--- config.mk ---
export PLATFORM = ihp-sg13g2
export DESIGN_NAME = video_timing_ctrl
export DESIGN_NICKNAME = d
export VERILOG_FILES = /design/src/rtl/pocket.sv /design/src/rtl/video_timing_counter.sv /design/src/rtl/video_timing_ctrl.sv
export SDC_FILE = /design/constraint.sdc
export NUM_CORES = 1
export LEC_CHECK = 0
export ABC_CLOCK_PERIOD_IN_PS = 12600
export BUFFER_PORTS_ARGS = -buffer_cell sg13g2_buf_4
export CAP_MARGIN = 15
export CORE_ASPECT_RATIO = 0.75
export CORE_MARGIN = 22
export CORE_UTILIZATION = 25
export CTS_BUF_LIST = sg13g2_buf_8 sg13g2_buf_16
export DETAILED_ROUTE_END_ITERATION = 10
export GPL_TIMING_DRIVEN = 0
export PLACE_DENSITY = 0.48
export SLEW_MARGIN = 10
export SYNTH_ARGS = -nofsm -noshare
export SYNTH_HDL_FRONTEND = slang
export SYNTH_SLANG_ARGS = --single-unit
--- constraint.sdc ---
create_clock -name rgb_clk -period 12.6 [get_ports rgb_clk]
set_input_delay 3.78 -clock rgb_clk [delete_from_list [all_inputs] [get_ports rgb_clk]]
set_output_delay 3.78 -clock rgb_clk [all_outputs]
set_load 0.03 [all_outputs]
--- src/rtl/pocket.sv ---
// Shared Pocket video types: pixel format, runtime timing record, controller
// state encoding and the timing sanity check used when a new timing is offered.
package pocket;

   localparam int unsigned VT_H_W = 10;
   localparam int unsigned VT_V_W = 9;

   typedef struct packed {
      logic [7:0] r;
      logic [7:0] g;
      logic [7:0] b;
   } rgb_t;

   typedef struct packed {
      logic [VT_H_W-1:0] h_total;
      logic [VT_H_W-1:0] h_sync;
      logic [VT_H_W-1:0] h_act_start;
      logic [VT_H_W-1:0] h_act_end;
      logic [VT_V_W-1:0] v_total;
      logic [VT_V_W-1:0] v_sync;
      logic [VT_V_W-1:0] v_act_start;
      logic [VT_V_W-1:0] v_act_end;
   } video_timing_t;

   localparam video_timing_t VIDEO_TIMING_DEFAULT = '{
      h_total:     VT_H_W'(739),
      h_sync:      VT_H_W'(50),
      h_act_start: VT_H_W'(100),
      h_act_end:   VT_H_W'(500),
      v_total:     VT_V_W'(499),
      v_sync:      VT_V_W'(50),
      v_act_start: VT_V_W'(100),
      v_act_end:   VT_V_W'(460)
   };

   typedef enum logic {StIdle, StRun} vt_state_e;

   localparam logic [VT_H_W:0]   H_ONE       = (VT_H_W + 1)'(1);
   localparam logic [VT_V_W:0]   V_ONE       = (VT_V_W + 1)'(1);
   localparam logic [VT_H_W-1:0] H_TOTAL_MIN = VT_H_W'(4);

   // Active window must be non-empty and fit inside total+1; sync must lie on the raster.
   // The +1 compare is done one bit wider so h_total at full scale cannot overflow.
   function automatic logic timing_ok(input video_timing_t c);
      logic ok;
      ok = 1'b1;
      if (c.h_act_start >= c.h_act_end) ok = 1'b0;
      if ({1'b0, c.h_act_end} > ({1'b0, c.h_total} + H_ONE)) ok = 1'b0;
      if (c.h_sync > c.h_total) ok = 1'b0;
      if (c.v_act_start >= c.v_act_end) ok = 1'b0;
      if ({1'b0, c.v_act_end} > ({1'b0, c.v_total} + V_ONE)) ok = 1'b0;
      if (c.v_sync > c.v_total) ok = 1'b0;
      if (c.h_total < H_TOTAL_MIN) ok = 1'b0;
      return ok;
   endfunction

endpackage

--- src/rtl/video_timing_counter.sv ---
// Raster position counters. While run is high, h sweeps 0..h_total and v
// sweeps 0..v_total; when run is low both are parked at the origin.
module video_timing_counter
   import pocket::*;
#(
   parameter int unsigned H_W = VT_H_W,
   parameter int unsigned V_W = VT_V_W
) (
   input  logic           clk,
   input  logic           rst,
   input  logic           run,
   input  logic [H_W-1:0] h_total,
   input  logic [V_W-1:0] v_total,
   output logic [H_W-1:0] hcount,
   output logic [V_W-1:0] vcount,
   output logic           frame_wrap
);

   logic line_wrap;

   // Compare against totals before incrementing so counters never overflow.
   assign line_wrap  = run && (hcount == h_total);
   assign frame_wrap = line_wrap && (vcount == v_total);

   // Raster scan while running, held at (0,0) otherwise.
   always_ff @(posedge clk or posedge rst) begin
      if (rst) begin
         hcount <= '0;
         vcount <= '0;
      end else if (!run) begin
         hcount <= '0;
         vcount <= '0;
      end else if (line_wrap) begin
         hcount <= '0;
         vcount <= frame_wrap ? '0 : vcount + V_W'(1);
      end else begin
         hcount <= hcount + H_W'(1);
      end
   end

endmodule

--- src/rtl/video_timing_ctrl.sv ---
// Pocket video timing controller: accepts runtime timing through a one-entry
// pending slot, swaps it in only at frame boundaries, generates hs/vs/de and
// pulls pixels from the source one cycle ahead of de.
// Optional: define VIDEO_TIMING_FRAME_CNT_EN to add a 16-bit frame_count output.
module video_timing_ctrl
   import pocket::*;
#(
   parameter int unsigned H_W = VT_H_W,
   parameter int unsigned V_W = VT_V_W
) (
   input  logic           rgb_clk,
   input  logic           reset,
   input  logic           en,
   input  video_timing_t  cfg,
   input  logic           cfg_valid,
   output logic           cfg_ready,
   output logic           cfg_err,
   output logic           pix_req,
   input  rgb_t           pix_rgb,
   output logic [H_W-1:0] hcount,
   output logic [V_W-1:0] vcount,
`ifdef VIDEO_TIMING_FRAME_CNT_EN
   output logic [15:0]    frame_count,
`endif
   output rgb_t           rgb,
   output logic           de,
   output logic           skip,
   output logic           vs,
   output logic           hs
);

   vt_state_e     state;
   video_timing_t active_cfg;
   video_timing_t pending_cfg;
   logic          pending_valid;
   logic          run;
   logic          frame_wrap;
   logic          cfg_fire;
   logic          cfg_good;
   logic          act;

   assign cfg_ready = !pending_valid;
   assign cfg_fire  = cfg_valid && cfg_ready;
   assign cfg_good  = timing_ok(cfg);
   assign run       = (state == StRun);

   video_timing_counter #(
      .H_W (H_W),
      .V_W (V_W)
   ) u_counter (
      .clk        (rgb_clk),
      .rst        (reset),
      .run        (run),
      .h_total    (active_cfg.h_total),
      .v_total    (active_cfg.v_total),
      .hcount     (hcount),
      .vcount     (vcount),
      .frame_wrap (frame_wrap)
   );

   // Config slot and run/idle sequencing; timing swaps only at start or frame wrap.
   // A cfg accepted this cycle is not yet visible in pending_valid, so it waits a frame.
   always_ff @(posedge rgb_clk or posedge reset) begin
      if (reset) begin
         state         <= StIdle;
         active_cfg    <= VIDEO_TIMING_DEFAULT;
         pending_cfg   <= VIDEO_TIMING_DEFAULT;
         pending_valid <= 1'b0;
         cfg_err       <= 1'b0;
      end else begin
         // Rejected cfg still completes the handshake; only the error pulse marks it.
         cfg_err <= cfg_fire && !cfg_good;
         if (cfg_fire && cfg_good) begin
            pending_cfg   <= cfg;
            pending_valid <= 1'b1;
         end
         case (state)
            StIdle: begin
               if (en && pending_valid) begin
                  state         <= StRun;
                  active_cfg    <= pending_cfg;
                  pending_valid <= 1'b0;
               end
            end
            StRun: begin
               if (frame_wrap) begin
                  if (pending_valid) begin
                     active_cfg    <= pending_cfg;
                     pending_valid <= 1'b0;
                  end
                  if (!en) state <= StIdle;
               end
            end
            default: state <= StIdle;
         endcase
      end
   end

   assign act = run
             && (hcount >= active_cfg.h_act_start) && (hcount < active_cfg.h_act_end)
             && (vcount >= active_cfg.v_act_start) && (vcount < active_cfg.v_act_end);
   assign pix_req = act;

   // Video outputs trail the counters by one cycle, aligned with the pixel return.
   always_ff @(posedge rgb_clk or posedge reset) begin
      if (reset) begin
         de <= 1'b0;
         hs <= 1'b0;
         vs <= 1'b0;
      end else begin
         de <= act;
         hs <= run && (hcount == active_cfg.h_sync);
         vs <= run && (vcount == active_cfg.v_sync);
      end
   end

   // The source answers pix_req on the following cycle, exactly when de is high.
   assign rgb  = de ? pix_rgb : '0;
   assign skip = 1'b0;

`ifdef VIDEO_TIMING_FRAME_CNT_EN
   // Frames completed while running; frame_wrap is only ever high in RUN.
   always_ff @(posedge rgb_clk or posedge reset) begin
      if (reset) frame_count <= '0;
      else if (frame_wrap) frame_count <= frame_count + 16'd1;
   end
`endif

endmodule

==> results.toml, run 1 <==
[cts]
root_buffer = "buf_16"
cts_tree = "done"
cts.repair.resized = 0
cts.htree.levels = 5
post-cts-setup-buffer-count = 0
clk_latency_ns = 0.29
cts_buffers = 49
cts_hold_buf = 0
cts_buffer_depth = 3
clock_sinks = 177
path_clk_slew_ns = 0.02

[sta]
timing.hold.ws_ns = 0.311
rsz0062_at_grt = "false"
drv_fanout = 1
setup_ws_ns = 4.78
setup_viol = 0
relSlewSlack_pct = 85.6
finalMaxSlewViolations = 0
hold_viol = 0
worst_pin_slew_ns = 0.362
period_minus_slack_ns = 7.82
fmax_mhz = 128
fin_skew_ns = 0.0111
tns_ns = 0
period_share_pct = 62.1

[route]
avgViaCountPerCell = 6.10
post-route-drc-count = 0
wl_per_cell_um = 36.1
first_iter_violations = 270
antenna_left = 0
vias = 7236
firstDrtPassIters = 4
routed_wl_um = 42800

[flow_run]
max_cap_violations = 0

[floorplanning]
io_pins = 154
dieArea_mm2 = 0.0944
die-height_um = 272
start_util_pct = 25.1
nWellTaps = 0
die_x_um = 347
row_count = 60
coreArea_mm2 = 0.0688

[logic_synthesis]
synth-seq-cells = 177
synthFlopType = "dfrbpq_1"
synth_cell_types = 32
synth_cells = 924
synth_area_leaders = "dfrbpq_1, mux2_1, xnor2_1"
yosysTopAreaCellShare_pct = 50.2
synth_area_leader_cell = "dfrbpq_1"
synth_area_mm2 = 0.0173
syn_area_per_cell_um2 = 18.7
synth_seq_area_share_pct = 50.2
yosysWarnings = 1
synth_nets = 1028

[pwr]
intPower_w = 0.00135
switchingPower_w = 0.000259
p_seq_share_pct = 47.0
p_sw_share_pct = 16.0
p_comb_share_pct = 3.8
clkPwrFrac_pct = 49.2
max-vdd-ir-drop_uv = 791
p_per_area_mw_per_mm2 = 73.4
leakagePower_nw = 3100

[global_route]
grt_pass1_wl_um = 62400
overflow = 0
grt_pass1_vias = 7877
grt_max_degree = 17
grt_usage_pct = 5.95
antenna_found_initial = 0

[critical_path]
crit_path_end_kind = "output pin"
cp.arrival_ns = 4.04
critPathMaxFanout = 1
worst-setup-path-type = "in -> out"
cp.required_ns = 8.82
cp-start-kind = "input port"

[place]
hpwl_um = 35100
portBuffers = 136
gp_congestion = 0.549
place_ws_ns = 4.77

[hold_path]
min-delay-path-class = "reg -> reg"

[cells_and_area]
drive_gt1_share_pct = 19.0
antenna_cells = 0
regArea_mm2 = 0.00867
fillerInstances = 4387
area_growth_pct = 27.4
multiInputGateArea_mm2 = 0.00746
final_util_pct = 32.0
fin_nets = 1278

[status]
status = "finished with violations"
violations = "max-fanout violations"
[logic make-up (layout without fill, tap and decap cells)]
logic type | after synthesis | count (layout) | share of synthesized area, %
simple gates | 273 | 273 | 14.1
flops | 177 | 177 | 50.2
mux | 153 | 153 | 16.1
buf+inv | 132 | 395 | 6.58
compound gates | 125 | 125 | 7.68
xor+xnor | 63 | 63 | 5.30
other cells | 1 | 1 | 0.0420
[cells in the final DEF, fill, tap and decap left out]
cell / instances
nor2_1: 55
or2_1: 10
nand3_1: 15
nand3b_1: 1
and3_1: 6
and2_1: 33
nor2b_1: 25
buf_2: 16
buf_16: 50
nand4_1: 19
tielo: 1
nor4_1: 11
buf_1: 89
buf_8: 9
nor3_1: 19
inv_1: 83
a21oi_2: 1
xor2_1: 22
a21o_1: 13
a22oi_1: 20
nor2b_2: 1
xnor2_1: 41
dfrbpq_1: 177
a221oi_1: 19
buf_4: 148
and4_1: 8
nand2_1: 40
a21oi_1: 26
o21ai_1: 46
mux2_1: 153
nand2b_1: 28
or3_1: 2
[power groups by stage]
stage                     clock (W)  combinational, W  sequential (W)
final                      0.000794         0.0000621        0.000759
after global routing       0.000822         0.0000686        0.000759
after global placement            0         0.0000587        0.000774
after CTS                  0.000796         0.0000629        0.000759
after detailed placement          0         0.0000627        0.000765
after floorplan                   0         0.0000294        0.000770
[registers in the layout (all words and copies together) (netlist names)]
name / flops
active_cfg: 76
cfg_err: 1
de: 1
hs: 1
pending_cfg: 76
pending_valid: 1
run: 1
u_counter.hcount: 10
u_counter.vcount: 9
vs: 1
[synth_stat cells (11+ instances only)]
cell type / number
a21o_1: 13
a21oi_1: 26
a221oi_1: 19
a22oi_1: 20
and2_1: 33
buf_1: 26
buf_2: 16
buf_4: 12
dfrbpq_1: 177
inv_1: 68
mux2_1: 153
nand2_1: 40
nand2b_1: 28
nand3_1: 15
nand4_1: 19
nor2_1: 55
nor2b_1: 25
nor3_1: 19
nor4_1: 11
o21ai_1: 46
xnor2_1: 41
xor2_1: 22
[routing by layer]
metal	wire, um	track usage, %	part of all wire (%)
Metal5	0	0	0
Metal3	22200	11.1	52
Metal2	19900	12.8	46
Metal4	764	0	1.8
[path summary, 6_finish.rpt]
path	start	to	slack [ns]	cells after the start
min in group asynchronous	reset	u_counter.vcount[8]	3.95	3
worst max-delay path	pix_rgb[16]	rgb[16]	4.78	3
worst min-delay path	pending_cfg[40]	active_cfg[40]	0.31	1
worst min register to register	pending_cfg[40]	active_cfg[40]	0.31	1
worst max register to register	u_counter.vcount[3]	active_cfg[68]	9.92	15
max in group asynchronous	reset	pending_cfg[2]	7.89	6
[critical path, cell delays in order]
cell and delay, ns:
buf_4 0.06, and2_1 0.09, buf_4 0.11
[layout make-up]
class	count	share of cell area, %
flip-flops and latches	177	39.4
multi-input cells	614	33.9
repair buffers	199	11.0
clock buffers	49	10.1
plain buffers	64	3.48
inverters	68	1.68
clock inverters	15	0.371
tie cells	1	0.0330
[per-stage QoR]
| stage | power, W | std cells | instance area [um^2] |
|---|---|---|---|
| final | 0.00162 | 1187 | 22000 |
| after global routing | 0.00165 | 1187 | 22000 |
| after CTS | 0.00162 | 1187 | 22000 |
| after detailed placement | 0.000827 | 1123 | 19700 |
| after global placement | 0.000833 | 1060 | 19200 |
| after floorplan | 0.000800 | 924 | 17300 |
Power figures use the tool's default switching activity.
==> inputs of run 2 (changes only) <==
--- a/config.mk
+++ b/config.mk
@@ -5,7 +5,7 @@
 export SDC_FILE = /design/constraint.sdc
 export NUM_CORES = 1
 export LEC_CHECK = 0
-export ABC_CLOCK_PERIOD_IN_PS = 12600
+export ABC_CLOCK_PERIOD_IN_PS = 6400
 export BUFFER_PORTS_ARGS = -buffer_cell sg13g2_buf_4
 export CAP_MARGIN = 15
 export CORE_ASPECT_RATIO = 0.75
@@ -14,7 +14,7 @@
 export CTS_BUF_LIST = sg13g2_buf_8 sg13g2_buf_16
 export DETAILED_ROUTE_END_ITERATION = 10
 export GPL_TIMING_DRIVEN = 0
-export PLACE_DENSITY = 0.48
+export PLACE_DENSITY = 0.5
 export SLEW_MARGIN = 10
 export SYNTH_ARGS = -nofsm -noshare
 export SYNTH_HDL_FRONTEND = slang
==> constraint.sdc (replaced) <==
create_clock -name rgb_clk -period 6.4 [get_ports rgb_clk]
set_input_delay 1.92 -clock rgb_clk [delete_from_list [all_inputs] [get_ports rgb_clk]]
set_output_delay 1.92 -clock rgb_clk [all_outputs]
set_load 0.03 [all_outputs]
==> run 2 against run 1 <==
Effect of this change: the flow still finishes with violations (max-fanout violations); die area did not move; core utilization barely moved; via count fell by 0.12%; sequential power rose by 96%.
==> results.toml, run 2 (same netlist as run 1, synthesis figures left out) <==
[pwr]
switchingPower_w = 0.000495
p_sw_share_pct = 15.7
p_seq_share_pct = 47.3
max-vdd-ir-drop_uv = 4130
clkPwrFrac_pct = 48.9
total_power_w = 0.00316
p_comb_share_pct = 3.8
p_per_area_mw_per_mm2 = 144
leakagePower_nw = 3090
intPower_w = 0.00266

[floorplanning]
nWellTaps = 0
die-height_um = 272
start_util_pct = 25.1
io_pins = 154
coreArea_mm2 = 0.0688
die_x_um = 347
row_count = 60
dieArea_mm2 = 0.0944

[cts]
cts_hold_buf = 0
cts.repair.resized = 0
clk_latency_ns = 0.29
post-cts-setup-buffer-count = 0
cts_buffer_depth = 3
cts_tree = "done"
cts.htree.levels = 5
clock_sinks = 177
path_clk_slew_ns = 0.02
cts_buffers = 49
root_buffer = "buf_16"

[global_route]
grt_pass1_vias = 7831
overflow = 0
grt_max_degree = 17
antenna_found_initial = 0
grt_pass1_wl_um = 61400
grt_usage_pct = 5.84

[cells_and_area]
antenna_cells = 0
fin_nets = 1277
final_cells = 1186
final_common_cell = "dfrbpq_1"
area_growth_pct = 27.4
final_cell_mix = "dfrbpq_1, mux2_1, buf_4"
drive_gt1_share_pct = 19.0
reg.largest.list = "active_cfg: 76 flops, pending_cfg: 76 flops, u_counter.hcount: 10 flops"

[route]
antenna_left = 0
wirelength_metal2_um = 20100
dr_wl_metal4_um = 642
dr_wl_metal3_um = 21100
avgViaCountPerCell = 6.09
first_iter_violations = 298
vias = 7227
routed_wl_um = 41900
post-route-drc-count = 0
wl_per_cell_um = 35.4
firstDrtPassIters = 6

[sta]
rsz0062_at_grt = "false"
setup_viol = 0
fmax_mhz = 234
setup_ws_ns = 2.14
hold_viol = 0
fin_skew_ns = 0.0125
period_minus_slack_ns = 4.26
drv_fanout = 1
period_share_pct = 66.6
finalMaxSlewViolations = 0
relSlewSlack_pct = 85.6
worst_pin_slew_ns = 0.360

[flow_run]
max_cap_violations = 0

[critical_path]
worst-setup-path-type = "in -> reg"
crit_path_end_kind = "register"
crit-reg2reg-launch = "u_counter.vcount[3]"
critPathMaxFanout = 8
cp.required_ns = 6.57
cp-startpoint = "cfg[68]"
cp.arrival_ns = 4.43
cp-start-kind = "input port"

[place]
hpwl_um = 34700
gp_congestion = 0.557
portBuffers = 136
placedCellCount = 1122
place_ws_ns = 1.81

[hold_path]
worstHoldStart = "pending_cfg[22]"
min-delay-path-class = "reg -> reg"

[status]
status = "finished with violations"
violations = "max-fanout violations"
-- run 2: path summary, 6_finish.rpt --
check / to / slack (ns) / cells after the start
worst max-delay path: pending_cfg[70] / 2.14 / 18
worst min-delay path: active_cfg[22] / 0.31 / 1
worst max register to register: active_cfg[57] / 3.67 / 15
worst min register to register: active_cfg[22] / 0.31 / 1
max in group asynchronous: active_cfg[55] / 3.44 / 7
min in group asynchronous: pending_cfg[39] / 2.32 / 4
-- run 2: area by class of cell --
| class | count | area [um^2] |
|---|---|---|
| inverters | 68 | 370 |
| fillers | 4403 | 46800 |
| tie cells | 1 | 7.26 |
| plain buffers | 64 | 766 |
| clock buffers | 49 | 2220 |
| clock inverters | 15 | 81.6 |
| repair buffers | 198 | 2420 |
| multi-input cells | 614 | 7460 |
| flip-flops and latches | 177 | 8670 |
-- run 2: routing by layer --
layer	share of wire [%]	GRT usage (%)
Metal4	1.5	0
Metal5	0.050	0
Metal2	48	13.0
Metal3	50	10.6
-- run 2: critical path, stage by stage --
cell      delay [ns]
buf_8           0.06
buf_1           0.18
and4_1          0.19
buf_4           0.12
and4_1          0.16
buf_2           0.10
xnor2_1         0.09
a221oi_1        0.17
o21ai_1         0.07
a22oi_1         0.10
a21o_1          0.15
nand4_1         0.13
buf_4           0.13
buf_16          0.08
buf_1           0.21
buf_8           0.15
buf_1           0.23
mux2_1          0.19
-- run 2: power groups by stage --
stage               registers, W  clock network [W]  logic [W]
CTS                      0.00149            0.00156   0.000123
global route             0.00149            0.00161   0.000134
global placement         0.00152                  0   0.000115
detailed placement       0.00151                  0   0.000123
finish                   0.00149            0.00155   0.000121
floorplan                0.00152                  0  0.0000578
-- run 2: through the flow --
stage | util (%) | cell area, um^2 | setup TNS [ns] | hold slack (ns)
6_report | 32.0 | 22000 | 0 | 0.309
5_1_grt | 32.0 | 22000 | 0 | 0.316
4_1_cts | 32.0 | 22000 | 0 | 0.294
3_5_place_dp | 28.6 | 19700 | 0 | 0.305
3_3_place_gp | 28.0 | 19200 | -21.40 | 0.305
2_1_floorplan | - | 17300 | 0 | 0.297
==> inputs of run 3 (changes only) <==
--- a/config.mk
+++ b/config.mk
@@ -5,7 +5,8 @@
 export SDC_FILE = /design/constraint.sdc
 export NUM_CORES = 1
 export LEC_CHECK = 0
-export ABC_CLOCK_PERIOD_IN_PS = 6400
+export ABC_AREA = 1
+export ABC_CLOCK_PERIOD_IN_PS = 4000
 export BUFFER_PORTS_ARGS = -buffer_cell sg13g2_buf_4
 export CAP_MARGIN = 15
 export CORE_ASPECT_RATIO = 0.75
@@ -14,7 +15,7 @@
 export CTS_BUF_LIST = sg13g2_buf_8 sg13g2_buf_16
 export DETAILED_ROUTE_END_ITERATION = 10
 export GPL_TIMING_DRIVEN = 0
-export PLACE_DENSITY = 0.5
+export PLACE_DENSITY = 0.48
 export SLEW_MARGIN = 10
 export SYNTH_ARGS = -nofsm -noshare
 export SYNTH_HDL_FRONTEND = slang
==> constraint.sdc (replaced) <==
create_clock -name rgb_clk -period 4 [get_ports rgb_clk]
set_input_delay 1.2 -clock rgb_clk [delete_from_list [all_inputs] [get_ports rgb_clk]]
set_output_delay 1.2 -clock rgb_clk [all_outputs]
set_load 0.03 [all_outputs]
==> run 3 against run 2 <==
Effect of this change: wire length is 13% higher; total power rose by 79%; the run still ends with max-fanout violations unresolved; setup slack got worse by 1.3 ns; hold slack worse by 0.026 ns; core utilization grew 0.59 points; sequential power is 86% higher; global-route usage rose by 0.73 points; critical path depth shrank 4.
==> results.toml, run 3 <==
[cells_and_area]
antenna_cells = 0
final_area_mm2 = 0.0225
reg.largest.list = "active_cfg: 76 flops, pending_cfg: 76 flops, u_counter.hcount: 10 flops"
drive_gt1_share_pct = 16.5
area_growth_pct = 28.9
fin_nets = 1568
final_common_cell = "nand2_1"
final_cell_mix = "nand2_1, dfrbpq_1, inv_1"
fillerInstances = 4567

[pwr]
leakagePower_nw = 3060
p_per_area_mw_per_mm2 = 251
max-vdd-ir-drop_uv = 16000

[critical_path]
rr_endpoint = "active_cfg[2]"
crit_buf_inv = 3
cp_slowest_cell = "dfrbpq_1"
slowest_delay_ns = 0.18
crit_path_end_kind = "output pin"
cp-start-kind = "register"
r2r_setup_slack_ns = 1.34
crit_family = "simple AND/OR/NAND/NOR gates"
path_common_cell = "nand2_1"
critPathMaxFanout = 5
cp.arrival_ns = 2.00
crit_chain = "buf_1, inv_1, a22oi_1, o21ai_1, nand2_1, a22oi_1, o21ai_1, nand3b_1, nand2_1, nand2_1, nor2_1, nand2_1, nor2_1, buf_4"
crit-reg2reg-launch = "u_counter.hcount[6]"
r2r_cells = 19
cp.required_ns = 2.80
worst-setup-path-type = "reg -> out"

[route]
vias = 8620
first_iter_violations = 433
wl_per_cell_um = 32.1
antenna_left = 0
wirelength_metal2_um = 21300
routed_wl_um = 47500
avgViaCountPerCell = 5.84
post-route-drc-count = 0
dr.max_layer_used = "Metal4"
dr_wl_metal3_um = 25600
dr_wl_metal4_um = 662
firstDrtPassIters = 5

[global_route]
overflow = 0
grt_usage_pct = 6.57
antenna_found_initial = 0
grt_max_degree = 17
grt_pass1_wl_um = 70200
grt_pass1_vias = 9431

[sta]
timing.hold.ws_ns = 0.283
tns_ns = 0
worst_pin_slew_ns = 0.298
setup_viol = 0
fmax_mhz = 313
rsz0062_at_grt = "false"
fin_skew_ns = 0.00493
period_share_pct = 79.9
period_minus_slack_ns = 3.20
hold_viol = 0
relSlewSlack_pct = 88.1
drv_fanout = 1
finalMaxSlewViolations = 0

[logic_synthesis]
synthMuxAreaShare_pct = 4.57
synth_nets = 1287
synth_seq_area_share_pct = 49.6
synth-xor-area-share_pct = 1.99
synth_compound_area_share_pct = 8.11
syn_area_per_cell_um2 = 14.8
synth_cells = 1183
synthFlopType = "dfrbpq_1"
synth-seq-cells = 177
synthTopCellsByCount = "nand2_1, dfrbpq_1, inv_1"
yosysTopAreaCellShare_pct = 49.6
synth_comb_area_leader = "simple AND/OR/NAND/NOR gates"
synth_area_leaders = "dfrbpq_1, nand2_1, nand4_1"
synth_area_leader_cell = "dfrbpq_1"
synth_area_mm2 = 0.0175
yosysWarnings = 1
yosysMostFrequentCell = "nand2_1"
synth_cell_types = 32
synth-simple-area-share_pct = 26.4

[place]
portBuffers = 149
gp_congestion = 0.559
postPlaceCellArea_mm2 = 0.0202
hpwl_um = 39700

[floorplanning]
row_count = 60
die-height_um = 273
die_x_um = 349
nWellTaps = 0
coreArea_mm2 = 0.0692
start_util_pct = 25.3
dieArea_mm2 = 0.0954
io_pins = 154

[cts]
root_buffer = "buf_16"
clock_sinks = 177
clk_latency_ns = 0.29
cts_hold_buf = 0
cts_buffers = 49
cts.htree.levels = 5
cts_tree = "done"
cts.repair.resized = 0
post-cts-setup-buffer-count = 0
path_clk_slew_ns = 0.02
cts_buffer_depth = 3

[flow_run]
max_cap_violations = 0

[hold_path]
hold_end = "pending_cfg[70]"
worstHoldStart = "pending_cfg[70]"
min-delay-path-class = "reg -> reg"
hold_depth = 2

[status]
violations = "max-fanout violations"
status = "finished with violations"
run 3: tightest hold or removal path: stages, from the launching register on:
cell      delay, ns
dfrbpq_1       0.17
nand2_1        0.04
nand2_1        0.04
run 3: final cells by class:
cell class                      count  area (um^2)  share of cell area [%]
Sequential cell                   177         8670                    38.5
Multi-Input combinational cell    778         7190                    31.9
Timing Repair Buffer              230         2750                    12.2
Clock buffer                       49         2220                    9.86
Inverter                          153          836                    3.71
Buffer                             74          789                    3.50
Clock inverter                     15         81.6                   0.362
Tie cell                            1         7.26                  0.0322
run 3: logic make-up (layout without fill, tap and decap cells):
| group | after synthesis | count (layout) |
|---|---|---|
| other | 1 | 1 |
| XOR/XNOR | 24 | 24 |
| buffers and inverters | 227 | 521 |
| AO/OA/AOI/OAI | 142 | 142 |
| AND/OR/NAND/NOR | 568 | 568 |
| flip-flops | 177 | 177 |
| multiplexers | 44 | 44 |
run 3: layer usage:
metal | global-route usage, % | vias up
Metal4 | 0.0362 | 0
Metal5 | 0 | -
Metal3 | 12.7 | 127
Metal1 | - | 4612
Metal2 | 13.6 | 3881
run 3: where the power goes:
| part | total, W | internal [W] | switching (W) |
|---|---|---|---|
| clock | 0.00249 | 0.00179 | 0.000705 |
| combinational | 0.000392 | 0.000163 | 0.000229 |
| sequential | 0.00277 | 0.00266 | 0.000111 |
| total | 0.00565 | 0.00461 | 0.00104 |
run 3: worst max path at each step:
stage,start,to,cells past startpoint
2_1_floorplan,reset,active_cfg[0],1
3_3_place_gp,reset,pending_cfg[32],2
3_5_place_dp,cfg[29],pending_cfg[68],21
4_1_cts,u_counter.vcount[3],pix_req,14
5_1_grt,u_counter.vcount[3],pix_req,14
6_report,u_counter.vcount[2],pix_req,14
run 3: per-stage QoR:
step	std cells	utilization [%]	power [W]	setup slack, ns
6_report	1477	32.6	0.00565	0.804
5_1_grt	1477	32.6	0.00582	0.587
4_1_cts	1477	32.6	0.00567	0.713
3_5_place_dp	1413	29.2	0.00319	0.633
3_3_place_gp	1332	28.4	0.00317	0.249
2_1_floorplan	1183	-	0.00295	1.06
